===== src/rtl/mux_nch_scan.sv =====
// Registered N-channel mux with manual select and dwell-timed auto-scan; 1-cycle latency.
// No backpressure: hold freezes all state and outputs; y/ch/sel_err/adv update together.
module mux_nch_scan #(
  parameter int WIDTH    = 4,
  parameter int CHANNELS = 4,
  parameter int SEL_W    = 2,
  parameter int DWELL    = 4
) (
  input  logic                      clk,
  input  logic                      reset,
  input  logic [CHANNELS*WIDTH-1:0] data_in,
  input  logic [SEL_W-1:0]          sel,
  input  logic                      mode,
  input  logic                      hold,
  output logic [WIDTH-1:0]          y,
  output logic [SEL_W-1:0]          ch,
  output logic                      sel_err,
  output logic                      adv
);

  localparam int CW = (DWELL > 1) ? $clog2(DWELL) : 1;
  localparam logic [CW-1:0]    CNT_MAX = CW'(DWELL - 1);
  localparam logic [SEL_W-1:0] LAST_CH = SEL_W'(CHANNELS - 1);
  localparam logic [SEL_W:0]   CH_NUM  = (SEL_W + 1)'(CHANNELS);

  localparam logic [0:0] MANUAL = 1'b0;
  localparam logic [0:0] SCAN   = 1'b1;

  logic [0:0]       state, state_nxt;
  logic [CW-1:0]    cnt, cnt_nxt;
  logic [SEL_W-1:0] ch_nxt;
  logic [WIDTH-1:0] y_nxt;
  logic             err_nxt, adv_nxt, sel_ok;

  assign sel_ok = ({1'b0, sel} < CH_NUM);

  always_comb begin
    state_nxt = state;
    cnt_nxt   = cnt;
    ch_nxt    = ch;
    err_nxt   = sel_err;
    adv_nxt   = 1'b0;
    y_nxt     = y;
    if (!hold) begin
      state_nxt = mode ? SCAN : MANUAL;
      err_nxt   = 1'b0;
      if (!mode) begin
        cnt_nxt = '0;
        if (sel_ok) ch_nxt = sel;
        else        err_nxt = 1'b1;
      end else if (state == MANUAL) begin
        // entry edge: scanning begins from the current channel with a fresh dwell
        cnt_nxt = '0;
      end else if (cnt == CNT_MAX) begin
        cnt_nxt = '0;
        ch_nxt  = (ch == LAST_CH) ? '0 : ch + SEL_W'(1);
        adv_nxt = 1'b1;
      end else begin
        cnt_nxt = cnt + CW'(1);
      end
      y_nxt = '0;
      if (!err_nxt) begin
        for (int k = 0; k < CHANNELS; k++) begin
          if (ch_nxt == SEL_W'(k)) y_nxt = data_in[k*WIDTH +: WIDTH];
        end
      end
    end
  end

  always_ff @(posedge clk or posedge reset) begin
    if (reset) begin
      state   <= MANUAL;
      cnt     <= '0;
      ch      <= '0;
      y       <= '0;
      sel_err <= 1'b0;
      adv     <= 1'b0;
    end else begin
      state   <= state_nxt;
      cnt     <= cnt_nxt;
      ch      <= ch_nxt;
      y       <= y_nxt;
      sel_err <= err_nxt;
      adv     <= adv_nxt;
    end
  end

endmodule


===== config.mk =====
export PLATFORM = asap7
export DESIGN_NAME = mux_nch_scan
export DESIGN_NICKNAME = d
export VERILOG_FILES = /design/src/rtl/mux_nch_scan.sv
export SDC_FILE = /design/constraint.sdc
export NUM_CORES = 1
export LEC_CHECK = 0
export ABC_CLOCK_PERIOD_IN_PS = 1039
export BUFFER_PORTS_ARGS = -buffer_cell BUFx2_ASAP7_75t_R
export CAP_MARGIN = 30
export CORE_MARGIN = 1
export CORE_UTILIZATION = 45
export CORNER = WC
export CTS_BUF_LIST = BUFx8_ASAP7_75t_R BUFx16f_ASAP7_75t_R
export DETAILED_ROUTE_END_ITERATION = 10
export GPL_TIMING_DRIVEN = 0
export PLACE_DENSITY = 0.71
export SLEW_MARGIN = 15
export SYNTH_ARGS = -nofsm -noshare
export SYNTH_HDL_FRONTEND = slang
export SYNTH_SLANG_ARGS = --single-unit

===== constraint.sdc =====
# times in ps, capacitances in fF
create_clock -name clk -period 1039 [get_ports clk]
set_input_delay 51.95 -clock clk [delete_from_list [all_inputs] [get_ports clk]]
set_output_delay 51.95 -clock clk [all_outputs]
set_load 0.5 [all_outputs]

* After elaboration in Yosys (flattened, before gate mapping)
Index checks and enable logic that the tools add are counted.
** Storage, ports and cells
- Flip-flop bits (word level) :: 11
- Latch bits :: 0
- Memory bits (writable) :: 0
- Memory bits (read-only) :: 0
- Input port bits :: 22
- Output and inout bits :: 8
- Logic and storage cells :: 33
- Memories kept :: 0
** Operators by class
- $add $sub $neg :: 2
- Multiply operators :: 0
- Divide/modulo/power cells :: 0
- Magnitude comparators :: 0
- Equal/unequal tests :: 5
- Shift operators :: 0
- Multiplexer cells :: 19
- Bitwise gates (word level) :: 0
- Reduce and logical (&&, ||, !) cells :: 1
** Operators with widths (number)
- $mux 4 :: 5
- $mux 2 :: 8
- $eq 2x2->1 const B :: 4
- $mux 1 :: 6
- $add 2x1->2 const B :: 2
- $eq 2x1->1 const B :: 1
- $logic_not 2->1 :: 1

* Logic depth before layout (Yosys ltp)
Gate-level depths: netlist of the first run.
- Depth in word-level cells :: 12
- Depth in mapped cells :: 6
- Gate-level depth less buffers :: 5

* Least setup slack after synthesis of the first run
No wires, ideal clock.
- Kind :: register -> register
- From :: register cnt[0]
- To :: register y[1]
- Setup time :: 10.6 ps
- Arrival time :: 427.6 ps
- Data required time :: 1028.4 ps
- Slack :: 600.8 ps
- Stages on the path, launching flop included :: 7
- Buffers on the path :: 1
- Period minus slack after synthesis :: 438.2 ps
- Cell sequence :: DFFASRHQNx1 -> OR4x2 -> XNOR2x1 -> OA21x2 -> OR4x1 -> OA211x2 -> BUFx6f
** On the way
- Word-level cells in the longest chain between the ends :: 11
- Elaborated cells between the ends (all ways) :: 14
- Classes of those cells :: 4 x eq/ne; 9 x mux; 1 x reduce/logical
** RTL lines
- start: declaration :: line 30 : logic [CW-1:0] cnt, cnt_nxt;
- start signal: assignment :: line 80 : cnt <= cnt_nxt;
- $eq 2x2->1 (*) :: line 54 : end else if (cnt == CNT_MAX) begin
- $mux 2 (*) :: line 54
- $mux 2 (*) :: line 51 : end else if (state == MANUAL) begin
- $mux 2 (*) :: line 47 : if (!mode) begin
- $mux 2 (*) :: line 44 : if (!hold) begin
- $logic_not 2->1 :: line 64 : if (ch_nxt == SEL_W'(k)) y_nxt = data_in[k*WIDTH +: WIDTH];
- $mux 4 (3 in series) :: line 64
- $mux 4 (*) :: line 64
- $mux 4 (*) :: line 62 : if (!err_nxt) begin
- end signal: assignment :: line 82 : y <= y_nxt;
- end: declaration :: line 15 : output logic [WIDTH-1:0] y,
Every way passes the cells marked *; elsewhere a longest branch is shown, timed or not. The select of a mux whose other input is x is not followed.
A chain may end at the register's enable or synchronous reset.

* Worst setup path in the final report of the first run
Same ends and word-level chain as after synthesis.

==> metrics list, run 1 <==
- In the finished design, the share of the clock period the worst path needs comes to 0.442.
- First-pass GRT wire length: 372 µm
- The floorplan step defined a die boundary enclosing 49.5 µm².
- Entering global routing, the biggest net connects 11 pins.
* CTS H-tree depth: 1
- After detailed routing, the number of vias per cell comes to 5.65.
- Setup slack closes at 579 ps.
- Standard cell with the maximum stage delay on the critical path: DFFASRHQNx1
- Mean routed wirelength per cell: 1.30 µm
* Setup repair bufs after CTS: 0
- Sum of overflow across all layers after global routing: 0
- Number of sinks handled by clock tree synthesis: 10
- Number of search-and-repair iterations in the first detailed-routing pass: 2
- Measured along the y axis, the die boundary spans 7.03 µm.
- Resized cells post-CTS: 0
- OpenSTA, run right after detailed placement, puts the worst setup slack at 580 ps.
- Setup crit end kind: flip-flop
- The clock reaches the later pin of the worst-skew pair after 58 ps.
* Sequential area share after synthesis: 0.332
- Die Width: 7.03 µm
- The run finished with clean final reports.
* Number of nets still failing antenna checks after routing: 0
- For the worst setup path, the data required time is 1092 ps.
* Clock root cell: BUFx8
- Yosys attributes the largest share of cell area to DFFASRHQNx1 33%, AND3x1 6.1%, NAND2x1 6.1%.
- Setup violation total in the final timing report: 0
- Std-Cell Core Area: 24.1 µm²
* Critical path start-end classification: reg -> reg
* Number of synthesis warnings: 1
- TritonCTS created 3 clock buffers.
- Together, buffers and inverters on the worst path number 1.
- The number of antenna diodes in the final layout is 0.
- Site Rows: 18
- For this run, the number of standard cells in the final layout without fillers is 162.
- Synthesis handed over a netlist of 87 instances.
* Number of maximum-capacitance constraint violations: 0
* Leading cell types by count after synthesis: 15 x INVx1, 10 x DFFASRHQNx1, 8 x AND3x1, 8 x NAND2x1, 6 x AO21x1
- Power spread over the standard cell area amounts to 2060 nW/µm².
- Post-DP HPWL: 181 µm
* TritonCTS clock tree: built
- Starting density of the core: 0.472
* Total length of routed wires: 211 µm
* # nets final: 150
- Counting flops with an async set or reset pin after synthesis yields a share of 1.00.
* Critical path peak fanout: 6
- Final estimated routing congestion in global placement: 0.471
* Total global-route track usage: 0.0572
* Worst-path clk slew: 16 ps
- Endpoints failing hold: 0
- Worst hold slack: 23.7 ps
- Synth top area share: 0.332
- Data arrival time of the critical path: 513 ps
* Fill cell total of the finished layout: 154
* CP top delay family: simple AND/OR/NAND/NOR gates
- After synthesis the netlist holds a flip-flop and latch count of 10.
- Yosys top cell by area: DFFASRHQNx1
* Port Buffers: 27
- In this run the critical register-to-register path is launched from cnt[0].
- Final worst path period need: 460 ps
- The worst-case IR drop observed on VDD is 1.44 mV.
* Pin slew with the least headroom to its limit: 126 ps
- Post-synthesis to final-layout area growth: 34.5%
* Mean cell area of the mapped netlist: 0.131 µm²
- Setup repair after global routing left no endpoint under its margin.
- The signal on the critical path passes through OR4x2 -> XNOR2x1 -> OA21x2 -> OR4x1 -> OA211x2 -> BUFx6f.
- Post-synth cell types: 27
* Relative slew slack: 0.606
- Cell area after synthesis: 11.4 µm²
* Number of pins exceeding their max-slew limit in the final report: 0
* Number of DRC violations after detailed-routing iteration 0: 34
- The number of placed instances, taps included, is 159.
* Class of the most critical hold timing path: in -> async
- Setup total negative slack on the finished layout was measured at 0 ps.
* DRC violation count after routing: 0
- Final worst clock skew: 0.831 ps
- In the final layout, the share of cells above drive strength 1 is 0.429.
- Summing over every cut layer, the via total after detailed routing is 915.
* Cell with the most instances after synthesis: INVx1
* PnR Total Power: 31.6 µW
* CP startpoint: cnt[0]
* Ports placed on the boundary: 30
- Summed over all cells, the static leakage comes to 135 nW.
* Hold-fix buffer count after cts: 0
- Among all flip-flop cells after synthesis, the most frequent one is DFFASRHQNx1.
- The via count of the first global-routing pass came to 947.
* Achievable Freq: 2180 MHz
* Longest Clk Path Bufs: 2
- Critical path's largest stage delay: 122 ps
- Worst setup SP type: flip-flop
-- stage by stage --
stage | utilization | area (µm²)
floorplan | - | 11.8
global placement | 0.614 | 14.8
detailed placement | 0.614 | 14.8
CTS | 0.635 | 15.3
global route | 0.635 | 15.3
finish | 0.635 | 15.3
-- report_power, final --
part | switching (mW) | total, mW | internal (mW) | leakage, nW
Combinational | 0.00453 | 0.0105 | 0.00584 | 101
Clock | 0.00278 | 0.0104 | 0.00763 | 9.90
Sequential | 0.00166 | 0.0107 | 0.00904 | 23.8
Total | 0.00898 | 0.0316 | 0.0225 | 135
-- area by class of cell --
cell class,count,area [µm²],area share
repair buffers,27,1.97,0.128
well taps,36,1.05,0.0684
inverters,15,0.656,0.0428
multi-input cells,56,6.50,0.424
flip-flops and latches,10,3.79,0.247
tie cells,11,0.481,0.0314
plain buffers,4,0.365,0.0238
clock buffers,3,0.525,0.0342
-- cells by family after synthesis --
logic type | Yosys count | synth area share
flops | 10 | 0.332
other cells | 2 | 0.00767
compound gates | 27 | 0.326
buf+inv | 19 | 0.0895
simple gates | 27 | 0.215
xor+xnor | 2 | 0.0294
-- worst paths after layout --
kind                       cells past startpoint     end  slack (ps)
setup / recovery                               6    y[1]         579
hold / removal                                 2    y[3]          24
setup reg to reg                               6    y[1]         579
hold reg to reg                                2    y[0]         111
max in group asynchronous                      2  cnt[0]         989
min in group clk                               4    y[0]          51
-- cells in the final DEF (no fill, tap or decap), types with 2 or more instances in the layout --
cell type | netlist | final
AO22x1 | 2 | 2
BUFx8 | 0 | 3
AO21x1 | 6 | 6
AND3x1 | 8 | 8
OA31x2 | 3 | 3
OA211x2 | 3 | 3
AOI21x1 | 2 | 2
INVx1 | 15 | 15
BUFx2 | 3 | 30
AND2x2 | 3 | 3
AO32x1 | 2 | 2
AO31x2 | 2 | 2
TIEHIx1 | 1 | 10
NAND2x1 | 8 | 8
NOR2x1 | 4 | 4
DFFASRHQNx1 | 10 | 10
OA21x2 | 4 | 4
-- routing by layer --
layer	vias to the layer above	wire length, µm	track usage
M1	366	-	-
M2	478	77	0.115
M3	54	95	0.110
M4	17	21	0.0200
M5	0	17	0.0384
M6	0	0	0
M7	-	0	0
-- flip-flops by register name, summed over array words and instances, names as in the netlist --
register  cells
ch            2
cnt           2
state         1
y             4
adv           1
Power figures use the tool's default switching activity.
==> inputs of run 2 (changes only) <==
- ABC_AREA: not set -> 1
- ABC_CLOCK_PERIOD_IN_PS: 1039 -> 465
- PLACE_DENSITY: 0.71 -> 0.7
- clock period: 1039 -> 465 ps (I/O delays scaled with it)
==> run 2 against run 1 <==
Against the previous run: final area increased by 6.6%; core utilization increased by 2.0 points; fmax up 7.8%; global-route usage grew 0.50 points; power rose to 2.7 times the previous value; sequential power grew 140%; count of clock-buffer cells in the layout rose by 1; worst setup slack got worse by 540 ps.
==> metrics list, run 2 <==
- The run finished with clean final reports.
- Number of DRC violations after detailed-routing iteration 0: 7 (-79%)
* Total Die Area: 51.6 µm² (+4.3%)
- Critical path start-end classification: reg -> reg
* Cell Area, Placed: 15.5 µm² (+4.6%)
- Number of synthesis warnings: 1 (unchanged)
* Ratio of cells with drive above 1 in the final layout: 0.324 (-0.104)
- The core utilization of the finished layout is 0.656 (+0.0203).
- The period utilization came to 0.917 (+0.475).
- Seq cells post-synth: 10 (unchanged)
- The total I/O pin count was 30 (unchanged).
- Mean cell area of the mapped netlist: 0.114 µm² (-13%)
- Std-Cell Core Area: 24.9 µm² (+3.3%)
- Resized cells post-CTS: 0 (unchanged)
- The share of synthesized registers carrying an async set or reset was 1.00 (unchanged).
- TritonCTS built the clock tree.
* Setup violation total in the final timing report: 0 (unchanged)
- Register-to-register setup slack: 39 ps (-541 ps)
- The post-synthesis cell count is 106 (+22%).
- Endpoints failing hold: 0 (unchanged)
* Site Rows: 18 (unchanged)
- Mean number of vias per cell: 5.08 (-10%)
- Relative to the synthesized area, the layout overhead comes to 35.2%.
- Class of the most critical hold timing path: in -> reg
* Top area cells in the synthesized netlist: DFFASRHQNx1 31%, NOR2x1 11%, OAI21x1 11%
- Number of nets still failing antenna checks after routing: 0 (unchanged)
- Leakage: 150 nW (+11%)
- The library cell used most frequently in the layout, excluding fill and tap cells, is BUFx2.
* Number of flip-flops under the largest register name: 4 (unchanged)
- The starting density of the core was 0.485 (+0.0125).
- The minimum hold slack was 0.521 ps (-23.1 ps).
- The count of port buffers added during placement was 27 (unchanged).
- The share of Yosys cell area claimed by the top area cell type is 0.314 (-0.0188).
- The peak supply drop is 3.05 mV (+110%).
- The proportion of synthesized chip area in sequential cells was 0.314 (-0.0188).
- The required time reported for the critical path endpoint came to 493 ps (-599 ps).
- The worst setup path is captured at a flip-flop.
- The die boundary height came to 7.18 µm (+2.1%).
* Number of sinks handled by clock tree synthesis: 10 (unchanged)
- The first-pass detailed-route iteration total was 2 (unchanged).
- Final estimated routing congestion in global placement: 0.488 (+3.4%)
- The sum of routed wire length over all layers came to 225 µm (+6.6%).
* Hold Path Depth: 3
- The synthesized area is 12.1 µm² (+6.0%).
* Yosys top cell by area: DFFASRHQNx1
- Area of all placed cells without fillers: 16.3 µm² (+6.6%)
- List of cells traversed by the critical path: NOR2x2 -> AOI21x1 -> INVx2 -> AOI21x1 -> OAI21x1 -> NOR2x1 -> NOR3x1 -> OAI21x1
- The average detailed-routed wire length per instance came to 1.22 µm (-6.1%).
- Final worst path period need: 426 ps (-33.2 ps)
- Relative slew slack: 0.589 (-0.0176)
- The worst setup path is launched from a flip-flop.
- Die Width: 7.18 µm (+2.1%)
* Launch instance of the worst min-delay path: data_in[13]
- INVx1 is the most common cell in the netlist.
- The half-perimeter wire length after detailed placement was 188 µm (+3.6%).
- Clock latency reported for the late side of the worst-skew pair: 59 ps (about the same)
- Worst R2R Path Depth: 8 (+2)
* CTS H-tree depth: 1 (unchanged)
- Achievable Freq: 2350 MHz (+7.8%)
- Primary FF master, synth: DFFASRHQNx1
* Standard cell with the maximum stage delay on the critical path: DFFASRHQNx1
- Largest registers: y (4), ch (2), cnt (2)
- The worst register-to-register path begins at cnt[1].
- Number of pins exceeding their max-slew limit in the final report: 0 (unchanged)
- Pin slew with the least headroom to its limit: 132 ps (+5.63 ps)
* Largest net degree at the start of global routing: 11 (unchanged)
* Vias after detailed routing: 934 (+2.1%)
* Most used cells in the layout excluding fill and tap cells: 30 x BUFx2, 26 x INVx1, 15 x NOR2x1
- Worst-path clk slew: 17 ps (about the same)
- Setup repair after global routing left no endpoint under its margin.
- Clock root cell: BUFx8
* # nets final: 171 (+14%)
- Leading cell types by count after synthesis: 26 x INVx1, 15 x NOR2x1, 11 x OAI21x1, 10 x DFFASRHQNx1, 9 x AOI21x1
- The data arrival time of the worst path was 454 ps (-58 ps).
- Endpoint of the worst hold path: y[1]
- The power per cell area is 5200 nW/µm² (+150%).
- The wire length of the first global-routing pass was 406 µm (+9.1%).
* DRC violation count after routing: 0 (unchanged)
- The reported max-cap violation count is 0 (unchanged).
- The endpoint identified for the worst register-to-register timing path is y[1].
- Total global-route track usage: 0.0621 (+0.00496)
* Antenna cells: 0 (unchanged)
* Critical path peak fanout: 6 (unchanged)
- Critical path's largest stage delay: 111 ps (-12 ps)
- Longest Clk Path Bufs: 2 (unchanged)
- Final worst clock skew: 1.32 ps (+0.487 ps)
* Vias in the first global route: 1016 (+7.3%)
- The global route total overflow was 0 (unchanged).
- The count of different cell masters after synthesis came to 21 (-22%).
- The total clock buffers created by CTS was 3 (unchanged).
* Setup TNS after final layout: 0 ps (unchanged)
- Largest register by flop count: y
-- run 2: cell types whose count changed after synthesis, moves of 3 or more --
| cell | previous run | this run |
|---|---|---|
| AND3x1 | 8 | 1 |
| INVx2 | 0 | 3 |
| INVx1 | 15 | 26 |
| NOR3x1 | 0 | 4 |
| OA211x2 | 3 | 0 |
| NOR2x1 | 4 | 15 |
| AOI21x1 | 2 | 9 |
| OA31x2 | 3 | 0 |
| OAI21x1 | 0 | 11 |
| NAND2x1 | 8 | 5 |
-- run 2: critical path: cells and delay by family, from the launching register on --
family	cells	cell delay (ps)
AOI/OAI and AO/OA	4	155
buffers and inverters	1	16
DFF	1	111
and+or+nand+nor	3	110
-- run 2: power by group --
part           internal (mW)  switching [mW]  total [mW]
Clock                 0.0227         0.00745      0.0301
Sequential            0.0213         0.00387      0.0252
Combinational         0.0126          0.0170      0.0297
-- run 2: cells by family (layout without fill, tap and decap cells) --
family                 count (synthesis)  count (layout)  share of synthesized area
and+or+nand+nor                       34              34                      0.292
AOI/OAI and AO/OA                     27              27                      0.251
buffers and inverters                 33              66                      0.136
other                                  2              11                    0.00724
DFF                                   10              10                      0.314
-- run 2: final cells by class --
class,count,area (µm²)
Fill cell,153,8.59
Multi-Input combinational cell,61,6.56
Sequential cell,10,3.79
Timing Repair Buffer,29,2.11
Inverter,31,1.46
Tap cell,36,1.05
Clock buffer,4,0.700
Tie cell,11,0.481
Buffer,2,0.190
-- run 2: per-layer routing --
metal | up-vias | wire length, µm | track usage
M2 | 478 | 79 | 0.126
M7 | - | 0 | 0
M1 | 391 | - | -
M6 | 0 | 0 | 0
M5 | 0 | 18 | 0.0394
M4 | 20 | 14 | 0.0164
M3 | 45 | 113 | 0.124
-- run 2: metrics by stage --
step | setup WS [ps] | power [mW] | cells
floorplan | 76.4 | 0.0479 | 115
global placement | 55.0 | 0.0544 | 178
detailed placement | 47.9 | 0.0548 | 178
CTS | 42.1 | 0.0852 | 184
global route | 20.7 | 0.0881 | 184
finish | 38.6 | 0.0851 | 184
-- run 2: how the worst max path moves through the flow --
stage / startpoint / to / depth (start not counted)
floorplan: cnt[1] / y[1] / 8
global placement: cnt[1] / y[1] / 8
detailed placement: cnt[1] / y[1] / 8
CTS: cnt[1] / y[1] / 8
global route: cnt[1] / y[1] / 8
finish: cnt[1] / y[1] / 8
-- run 2: repair_timing --
item                                    CTS  global route
setup buffers                             0             0
hold buffers                              2             0
hold endpoints to repair                 11             0
endpoints found under the setup margin    0             0
